### src/rtl/schedws.sv
// schedws: instruction-phase sequencer for the cpu3 datapath.
// Walks HALT -> F -> E -> M -> W with run/halt/single-step control and
// stretchable fetch and memory phases (minimum wait counts plus mem_rdy).
// Phase levels (ph_sel) steer the address mux; one-cycle completion strobes
// (phf/phe/phm/phw) fire the datapath register enables exactly once per phase.
//
// Handshake: mem_rdy is a completion qualifier, not a valid/ready pair. It is
// looked at only in F or M once the minimum-wait counter has reached zero; the
// phase completes in the first such cycle with mem_rdy=1. The memory sees that
// completion as the matching strobe (phf or phm) in the same cycle.
module schedws #(
    parameter int FETCH_WS  = 0,
    parameter int MEM_WS    = 0,
    parameter int WS_WIDTH  = 4,
    parameter int CNT_WIDTH = 32
) (
    input  logic                 clk,
    input  logic                 reset,
    input  logic                 run,
    input  logic                 step,
    input  logic                 mem_rdy,
    output logic [3:0]           ph_sel,
    output logic                 phf,
    output logic                 phe,
    output logic                 phm,
    output logic                 phw,
    output logic                 waiting,
    output logic                 halted,
    output logic [CNT_WIDTH-1:0] inst_cnt,
    output logic [2:0]           clk_stat
);

    // State codes double as the clk_stat debug encoding.
    localparam logic [2:0] ST_HALT = 3'd0;
    localparam logic [2:0] ST_F    = 3'd1;
    localparam logic [2:0] ST_E    = 3'd2;
    localparam logic [2:0] ST_M    = 3'd3;
    localparam logic [2:0] ST_W    = 3'd4;

    localparam logic [WS_WIDTH-1:0] FETCH_LOAD = WS_WIDTH'(FETCH_WS);
    localparam logic [WS_WIDTH-1:0] MEM_LOAD   = WS_WIDTH'(MEM_WS);

    logic [2:0]           r_state;
    logic [WS_WIDTH-1:0]  r_wait_cnt;
    logic [CNT_WIDTH-1:0] r_inst_cnt;

    logic [2:0]           w_next_state;
    logic                 w_in_f;
    logic                 w_in_e;
    logic                 w_in_m;
    logic                 w_in_w;
    logic                 w_cnt_zero;
    logic                 w_phf;
    logic                 w_phm;

    assign w_in_f     = (r_state == ST_F);
    assign w_in_e     = (r_state == ST_E);
    assign w_in_m     = (r_state == ST_M);
    assign w_in_w     = (r_state == ST_W);
    assign w_cnt_zero = (r_wait_cnt == '0);

    // mem_rdy only counts once the minimum wait has elapsed.
    assign w_phf = w_in_f & w_cnt_zero & mem_rdy;
    assign w_phm = w_in_m & w_cnt_zero & mem_rdy;

    // Next-state decode; run is only consulted in HALT and at the end of W.
    always_comb begin
        w_next_state = r_state;
        case (r_state)
            ST_HALT: if (run || step) w_next_state = ST_F;
            ST_F:    if (w_phf) w_next_state = ST_E;
            ST_E:    w_next_state = ST_M;
            ST_M:    if (w_phm) w_next_state = ST_W;
            ST_W:    w_next_state = run ? ST_F : ST_HALT;
            default: w_next_state = ST_HALT;
        endcase
    end

    // State register.
    always_ff @(posedge clk or negedge reset) begin
        if (!reset) r_state <= ST_HALT;
        else        r_state <= w_next_state;
    end

    // Wait counter: loads on phase entry, counts down while in F or M.
    always_ff @(posedge clk or negedge reset) begin
        if (!reset) begin
            r_wait_cnt <= '0;
        end else if (w_next_state == ST_F && !w_in_f) begin
            r_wait_cnt <= FETCH_LOAD;
        end else if (w_next_state == ST_M && !w_in_m) begin
            r_wait_cnt <= MEM_LOAD;
        end else if ((w_in_f || w_in_m) && !w_cnt_zero) begin
            r_wait_cnt <= r_wait_cnt - 1'b1;
        end
    end

    // Retired-instruction counter, bumped in every W cycle, wraps naturally.
    always_ff @(posedge clk or negedge reset) begin
        if (!reset)      r_inst_cnt <= '0;
        else if (w_in_w) r_inst_cnt <= r_inst_cnt + CNT_WIDTH'(1);
    end

    assign ph_sel   = {w_in_w, w_in_m, w_in_e, w_in_f};
    assign phf      = w_phf;
    assign phe      = w_in_e;
    assign phm      = w_phm;
    assign phw      = w_in_w;
    assign waiting  = (w_in_f & ~w_phf) | (w_in_m & ~w_phm);
    assign halted   = (r_state == ST_HALT);
    assign inst_cnt = r_inst_cnt;
    assign clk_stat = r_state;

endmodule

### config.mk
export PLATFORM = asap7
export DESIGN_NAME = schedws
export DESIGN_NICKNAME = d
export VERILOG_FILES = /design/src/rtl/schedws.sv
export SDC_FILE = /design/constraint.sdc
export NUM_CORES = 1
export LEC_CHECK = 0
export BUFFER_PORTS_ARGS = -buffer_cell BUFx2_ASAP7_75t_R
export CAP_MARGIN = 10
export CORE_MARGIN = 2
export CORE_UTILIZATION = 55
export CORNER = WC
export DETAILED_ROUTE_END_ITERATION = 16
export PLACE_DENSITY_LB_ADDON = 0.3
export SLEW_MARGIN = 20
export SYNTH_ARGS = -nofsm -noshare
export SYNTH_HDL_FRONTEND = slang
export SYNTH_SLANG_ARGS = --single-unit
### constraint.sdc
# times in ps, capacitances in fF
create_clock -name clk -period 580 [get_ports clk]
set_input_delay 58 -clock clk [delete_from_list [all_inputs] [get_ports clk]]
set_output_delay 58 -clock clk [all_outputs]
set_load 1 [all_outputs]
==> results of run 1 <==
## metal layers
layer | global-route usage (%) | up-vias | wire (um) | part of all wire [%]
M1 | - | 810 | - | -
M2 | 11.9 | 1181 | 208 | 33
M3 | 10.8 | 157 | 293 | 47
M4 | 3.91 | 26 | 99 | 16
M5 | 1.90 | 0 | 20 | 3.2
M6 | 0 | 0 | 0 | 0
M7 | 0 | - | 0 | 0
## stage by stage
step / instance area [um^2] / std cells
CTS: 38.2 / 349
global placement: 37.0 / 338
floorplan: 32.5 / 242
detailed placement: 37.3 / 340
finish: 38.2 / 349
global route: 38.2 / 349
## worst max-delay path: stages, from the launching register on
cell and delay [ps]:
DFFASRHQNx1 129, NAND2x2 31, OR5x1 121, OR5x1 94, OR5x1 83, XNOR2x1 21
## flip-flops by register name, summed over array words and instances, names as in the netlist
| name | flops |
|---|---|
| r_wait_cnt | 4 |
| inst_cnt | 32 |
| clk_stat | 3 |
## area by class of cell
class | count | area, um^2
clock buffers | 7 | 0.744
tie cells | 39 | 1.71
fillers | 292 | 15.7
repair buffers | 55 | 4.21
flip-flops and latches | 39 | 14.8
inverters | 38 | 1.66
multi-input cells | 117 | 13.5
well taps | 54 | 1.57
## power by group
| group | internal (mW) | leakage, nW | switching (mW) |
|---|---|---|---|
| Clock | 0.0171 | 12.3 | 0.0194 |
| Combinational | 0.0229 | 340 | 0.0240 |
| Sequential | 0.0427 | 72.1 | 0.00500 |
## kinds of logic after synthesis
| family | after synthesis | share of synthesized area, % |
|---|---|---|
| buf+inv | 47 | 7.99 |
| xor+xnor | 32 | 16.8 |
| simple gates | 72 | 22.6 |
| flops | 39 | 47.9 |
| compound gates | 13 | 4.44 |
| other cells | 1 | 0.142 |
## placed cells by master (no fill, tap or decap)
cell	Yosys	layout
AOI21x1	2	2
NAND2x2	1	1
OR4x1	22	22
BUFx8	0	1
TIEHIx1	1	39
OAI21x1	1	1
OR2x2	6	6
DFFASRHQNx1	39	39
OA211x2	2	2
BUFx2	7	58
AND4x1	1	1
AND5x1	1	1
XNOR2x1	4	4
NOR2x1	7	7
NAND2x1	3	3
OA21x2	6	6
INVx1	38	38
AND3x1	6	6
BUFx6f	2	1
AO21x1	2	2
XNOR2x2	28	28
OR5x1	9	9
OR3x1	12	12
AND2x2	4	4
BUFx10	0	2
## path summary, 6_finish.rpt
kind                              start            end  slack (ps)
setup / recovery            clk_stat[1]   inst_cnt[26]          72
hold / removal                    reset   inst_cnt[14]          13
setup reg to reg            clk_stat[1]   inst_cnt[26]          72
hold reg to reg            inst_cnt[31]   inst_cnt[31]          98
max in group asynchronous         reset  r_wait_cnt[0]         497
min in group clk                    run  r_wait_cnt[0]          20
## repair_timing
item	in CTS	in global routing
hold buffers	2	0
setup endpoints to repair	0	0
endpoints found under the hold margin	13	0
==> results.py, run 1 <==
metrics = {
    "status": {
        "status": "finished, final reports clean",
    },
    "yosys": {
        "syn_avg_cell_area_um2": 0.151,
        "synth.area.top_cells": "DFFASRHQNx1 (48%), XNOR2x2 (15%), OR4x1 (7.3%)",
        "netlist_area_um2": 30.8,
        "synth_top_area_share_pct": 47.9,
        "yosysWarnings": 1,
        "yosysSeqAreaShare_pct": 47.9,
        "post_synth_num_cell_types": 23,
        "ys_top_cells_by_count": "DFFASRHQNx1 (39), INVx1 (38), XNOR2x2 (28)",
        "post-synth-top-area-cell": "DFFASRHQNx1",
        "syn_inst": 204,
        "ys.flop_type": "DFFASRHQNx1",
        "synth-async-reset-ratio_pct": 100,
        "yosys.cell_count.top_type": "DFFASRHQNx1",
        "ys_ff_latch": 39,
    },
    "grt": {
        "grt_max_degree": 15,
        "grt-ovfl-total": 0,
        "grt_usage_pct": 5.78,
        "grt_pass1_vias": 1991,
        "grt_pass1_wl_um": 998,
    },
    "die": {
        "start_util_pct": 57.2,
        "dieHeight_um": 11.5,
        "die_x_um": 11.5,
        "ios": 50,
        "fp.dieArea_um2": 132,
        "rows": 27,
        "core_area_um2": 53.9,
    },
    "setup_path": {
        "worstRegToRegCells": 5,
        "arrival_ps": 559,
        "crit_required_ps": 631,
        "crit_path_max_fanout": 10,
        "critPathKind": "register to register",
        "worst_setup_path_start_kind": "register",
        "crit_path_end_kind": "register",
    },
    "clocking": {
        "cts_setup_buffers": 0,
        "clockRootBuffer": "BUFx2",
        "numClockSinks": 39,
        "cts_tree": "built",
        "cts_resized": 0,
        "cts_made_buffers": 5,
        "clk_pin_slew_ps": 54,
        "clock_latency_ps": 79,
        "htreeDepth": 2,
        "cts_max_path_buffers": 2,
    },
    "worst_hold_path": {
        "hp-class": "input pin to async pin",
    },
    "place": {
        "hpwl_um": 511,
        "port_buffers": 49,
        "dp_slack_ps": 77.8,
        "gp_congestion": 0.548,
    },
    "route": {
        "ant_nets": 0,
        "drt-vias-per-instance": 6.23,
        "post_drt_wl_per_cell_um": 1.78,
        "vias": 2174,
        "dr.first_iter.drc_count": 77,
        "drtPass1Iterations": 3,
        "routed_wl_um": 622,
        "remaining_drc_errors": 0,
    },
    "cells_and_area": {
        "antenna_cells": 0,
        "syn2layout_area_growth_pct": 24.0,
        "drive_gt1_share_pct": 36.9,
        "nNetsFinal": 300,
        "fin_util_pct": 70.9,
    },
    "timing": {
        "setup_viol": 0,
        "slew_headroom_pct": 63.5,
        "final-hold-violation-count": 0,
        "period_needed_ps": 508,
        "drv_slew": 0,
        "fin_setup_tns_ps": 0,
        "whs_ps": 12.9,
        "worst_slack_ps": 72.0,
        "grt_setup_unrepaired": "no",
        "clock.fmax_mhz": 1970,
        "clock_skew_ps": 8.43,
        "fin_crit_sh_pct": 87.6,
        "worstMarginPinSlew_ps": 117,
    },
    "power_and_ir_drop": {
        "power_mw": 0.132,
        "ir_worst_vdd_uv": 1480,
        "leakagePower_nw": 424,
        "powerDensity_nw_per_um2": 3440,
    },
    "flow_run": {
        "cap_violations": 0,
    },
}
No activity file was read; power rests on OpenSTA's default activity.
==> inputs of run 2 (changes only) <==
- BUFFER_PORTS_ARGS: -buffer_cell BUFx2_ASAP7_75t_R -> -buffer_cell BUFx4_ASAP7_75t_R
- CORE_UTILIZATION: 55 -> 60
- clock period: 580 -> 590 ps (I/O delays scaled with it)
==> results.py, run 2 (same netlist as run 1, synthesis figures left out) <==
metrics = {
    "status": {
        "status": "finished, final reports clean",
    },
    "timing": {
        "grt_setup_unrepaired": "no",
        "fin_setup_tns_ps": 0,
        "drv_slew": 0,
        "fin_crit_sh_pct": 86.9,
        "slew_headroom_pct": 56.6,
        "clock_skew_ps": 9.87,
        "worstMarginPinSlew_ps": 139,
        "period_needed_ps": 513,
        "setup_viol": 0,
        "clock.fmax_mhz": 1950,
        "final-hold-violation-count": 0,
        "worst_slack_ps": 77.2,
    },
    "clocking": {
        "cts_max_path_buffers": 2,
        "clk_pin_slew_ps": 56,
        "numClockSinks": 39,
        "clock_latency_ps": 82,
        "htreeDepth": 2,
        "clockRootBuffer": "BUFx2",
        "cts_tree": "built",
        "cts_made_buffers": 5,
    },
    "die": {
        "core_area_um2": 47.7,
        "dieHeight_um": 11.2,
        "start_util_pct": 64.6,
        "rows": 25,
        "die_x_um": 11.2,
        "fp.dieArea_um2": 125,
        "ios": 50,
    },
    "setup_path": {
        "path_cells": "NAND2x2 -> OR5x1 -> OR4x1 -> OR4x1 -> XNOR2x2",
        "cp_common_cell": "OR4x1",
        "crit_path_max_fanout": 10,
        "cp_num_buf_inv": 0,
        "arrival_ps": 566,
        "cp_slowest_cell": "DFFASRHQNx1",
        "path_depth": 5,
        "crit_required_ps": 643,
        "cp_top_family": "simple AND/OR/NAND/NOR gates",
        "slowest_delay_ps": 132,
        "critPathKind": "register to register",
        "worstRegToRegCells": 5,
        "worst_setup_path_start_kind": "register",
        "crit_path_end_kind": "register",
    },
    "grt": {
        "grt_pass1_wl_mm": 1.05,
        "grt-ovfl-total": 0,
        "grt_pass1_vias": 2110,
        "grt_max_degree": 40,
        "grt_usage_pct": 6.58,
    },
    "power_and_ir_drop": {
        "p_sw_mw": 0.0477,
        "p_comb_share_pct": 38.2,
        "p_int_mw": 0.0872,
        "seqPwrFrac_pct": 34.9,
        "clkPwrFrac_pct": 26.8,
        "leakagePower_nw": 495,
        "power_mw": 0.135,
        "ir_worst_vdd_uv": 1080,
        "powerDensity_nw_per_um2": 3460,
        "switching_share_pct": 35.2,
    },
    "place": {
        "port_buffers": 49,
        "gp_congestion": 0.540,
        "dp_slack_ps": 86.9,
        "hpwl_um": 531,
    },
    "cells_and_area": {
        "largest_register_ffs": 32,
        "drive_gt1_share_pct": 36.5,
        "ff_latch_area_um2": 14.8,
        "nNetsFinal": 297,
        "final_cell_mix": "BUFx4 (49), DFFASRHQNx1 (39), TIEHIx1 (39), INVx1 (38), XNOR2x2 (28)",
        "antenna_cells": 0,
        "fin_util_pct": 82.0,
        "syn2layout_area_growth_pct": 27.0,
        "multi_input_area_um2": 13.5,
        "nFillCells": 232,
        "final_common_cell": "BUFx4",
    },
    "flow_run": {
        "cap_violations": 0,
    },
    "worst_hold_path": {
        "hp-class": "input pin to async pin",
    },
    "route": {
        "drtPass1Iterations": 4,
        "dr.first_iter.drc_count": 73,
        "routed_wl_um": 650,
        "drt-vias-per-instance": 6.40,
        "remaining_drc_errors": 0,
        "vias": 2194,
        "post_drt_wl_per_cell_um": 1.90,
        "ant_nets": 0,
    },
}
-- run 2: repair_timing --
item,in CTS,in global routing
setup buffers,0,0
hold buffers,1,0
resized for setup,0,0
endpoints found under the hold margin,37,0
-- run 2: final cells by class --
| class | count | share of cell area (%) |
|---|---|---|
| timing repair buffer | 52 | 13.3 |
| tap | 50 | 3.72 |
| clock buffer | 8 | 2.01 |
| tie | 39 | 4.36 |
| inverter | 38 | 4.24 |
| multi-input combinational | 117 | 34.6 |
| sequential | 39 | 37.8 |
-- run 2: metal layers --
layer	GRT usage (%)	vias to the layer above	wire, um
M5	2.22	0	31
M4	2.93	41	82
M2	13.5	1162	208
M6	0	0	0
M7	0	-	0
M1	-	803	-
M3	13.4	188	328
-- run 2: worst paths after layout --
path	from	endpoint	slack, ps
max	clk_stat[1]	inst_cnt[27]	77
min	reset	inst_cnt[30]	17
max reg2reg	clk_stat[1]	inst_cnt[27]	77
min reg2reg	inst_cnt[31]	inst_cnt[31]	101
max in group asynchronous	reset	r_wait_cnt[3]	527
min in group clk	run	r_wait_cnt[0]	27
-- run 2: power groups by stage --
| stage | sequential [mW] | combinational, mW | clock [mW] |
|---|---|---|---|
| after floorplan | 0.0472 | 0.0346 | 0 |
| after global placement | 0.0484 | 0.0517 | 0 |
| after detailed placement | 0.0486 | 0.0520 | 0 |
| after CTS | 0.0473 | 0.0522 | 0.0360 |
| after global routing | 0.0477 | 0.0548 | 0.0380 |
| final | 0.0473 | 0.0518 | 0.0363 |
-- run 2: stage by stage --
| stage | hold WS, ps | instance area, um^2 | std cells |
|---|---|---|---|
| CTS | 17.3 | 39.2 | 343 |
| global route | 17.1 | 39.2 | 343 |
| global placement | 95.0 | 38.3 | 334 |
| finish | 17.3 | 39.2 | 343 |
| detailed placement | 95.5 | 38.3 | 334 |
| floorplan | 30.8 | 32.5 | 242 |
==> inputs of run 3 (changes only) <==
- CORE_MARGIN: 2 -> default
==> results.py, run 3 (same netlist as run 1, synthesis figures left out) <==
metrics = {
    "setup_path": {
        "critPathKind": "register to register",
        "r2r-start": "clk_stat[1]",
        "path_depth": 5,
        "worst_setup_path_start_kind": "register",
        "r2r-end": "inst_cnt[26]",
        "worstRegToRegCells": 5,
        "crit_path_max_fanout": 10,
        "crit_required_ps": 640,
        "crit_path_end_kind": "register",
        "path_cells": "NAND2x2 -> OR5x1 -> OR5x1 -> OR5x1 -> XNOR2x1",
        "cp_num_buf_inv": 0,
        "slowest_delay_ps": 131,
        "cp_top_family": "simple AND/OR/NAND/NOR gates",
        "rrSetupSlack_ps": 78,
        "arrival_ps": 562,
        "crit_start": "clk_stat[1]",
        "cp_slowest_cell": "DFFASRHQNx1",
        "endpoint": "inst_cnt[26]",
        "cp_common_cell": "OR5x1",
    },
    "route": {
        "routed_wl_um": 590,
        "dr.first_iter.drc_count": 59,
        "drt-vias-per-instance": 6.47,
        "remaining_drc_errors": 0,
        "ant_nets": 0,
        "post_drt_wl_per_cell_um": 1.71,
        "vias": 2231,
        "drtPass1Iterations": 3,
    },
    "grt": {
        "grt_usage_pct": 8.84,
        "grt_pass1_wl_um": 958,
        "grt-ovfl-total": 0,
        "grt_pass1_vias": 2014,
        "grt_max_degree": 40,
    },
    "timing": {
        "fin_setup_tns_ps": 0,
        "period_needed_ps": 512,
        "worstMarginPinSlew_ps": 147,
        "slew_headroom_pct": 54.0,
        "clock.fmax_mhz": 1950,
        "clock_skew_ps": 8.25,
        "grt_setup_unrepaired": "no",
        "worst_slack_ps": 78.0,
        "setup_viol": 0,
        "fin_crit_sh_pct": 86.8,
        "final-hold-violation-count": 0,
        "drv_slew": 0,
    },
    "cells_and_area": {
        "largest_register_ffs": 32,
        "final_cell_mix": "BUFx4 (49), DFFASRHQNx1 (39), TIEHIx1 (39), INVx1 (38), XNOR2x2 (28)",
        "drive_gt1_share_pct": 36.5,
        "antenna_cells": 0,
        "nNetsFinal": 297,
        "syn2layout_area_growth_pct": 26.9,
        "final_common_cell": "BUFx4",
        "fin_util_pct": 78.2,
    },
    "clocking": {
        "cts_max_path_buffers": 2,
        "cts_resized": 0,
        "numClockSinks": 39,
        "clockRootBuffer": "BUFx2",
        "clock_latency_ps": 78,
        "cts_made_buffers": 5,
        "clk_pin_slew_ps": 54,
        "htreeDepth": 2,
        "cts_tree": "built",
    },
    "flow_run": {
        "cap_violations": 0,
    },
    "die": {
        "die_x_um": 9.17,
        "core_area_um2": 50.0,
        "ios": 50,
        "fp.dieArea_um2": 84.1,
        "rows": 26,
        "start_util_pct": 61.6,
        "dieHeight_um": 9.17,
    },
    "place": {
        "hpwl_um": 460,
        "gp_congestion": 0.526,
        "dp_slack_ps": 86.2,
        "port_buffers": 49,
    },
    "power_and_ir_drop": {
        "power_mw": 0.133,
        "ir_worst_vdd_uv": 1320,
        "powerDensity_nw_per_um2": 3390,
        "leakagePower_nw": 494,
    },
    "status": {
        "status": "finished, final reports clean",
    },
    "worst_hold_path": {
        "hp-class": "input pin to async pin",
    },
}
run 3: how the worst min path moves through the flow:
stage	startpoint	to
global route	reset	inst_cnt[5]
detailed placement	reset	inst_cnt[5]
CTS	reset	inst_cnt[5]
global placement	reset	inst_cnt[8]
finish	reset	inst_cnt[5]
floorplan	reset	clk_stat[0]
run 3: per-layer routing:
metal | part of all wire, % | routed length (um) | track usage, % | up-vias
M6 | 0 | 0 | 0 | 0
M3 | 52 | 307 | 18.1 | 188
M7 | 0 | 0 | 0 | -
M1 | - | - | - | 803
M5 | 3.9 | 23 | 3.05 | 0
M4 | 12 | 68 | 2.39 | 40
M2 | 32 | 191 | 19.5 | 1200
run 3: power breakdown:
part | switching (mW) | internal, mW
clock network | 0.0191 | 0.0149
registers | 0.00520 | 0.0420
logic | 0.0227 | 0.0283
total | 0.0470 | 0.0851
run 3: area by class of cell:
type                    instances  area, um^2
inverters                      38        1.66
fillers                       245        10.9
multi-input cells             117        13.5
well taps                      52        1.52
repair buffers                 52        5.22
flip-flops and latches         39        14.8
clock buffers                   8       0.714
tie cells                      39        1.71
run 3: what timing repair did:
item | in CTS | in global routing
setup buffers | 0 | 0
hold buffers | 1 | 0
endpoints found under the hold margin | 14 | 0
run 3: through the flow:
stage,hold WS (ps),cells,cell area (um^2)
finish,16.1,345,39.1
global route,14.1,345,39.1
CTS,20.4,345,39.1
detailed placement,95.5,336,38.4
global placement,95.3,336,38.4
floorplan,30.8,242,32.5
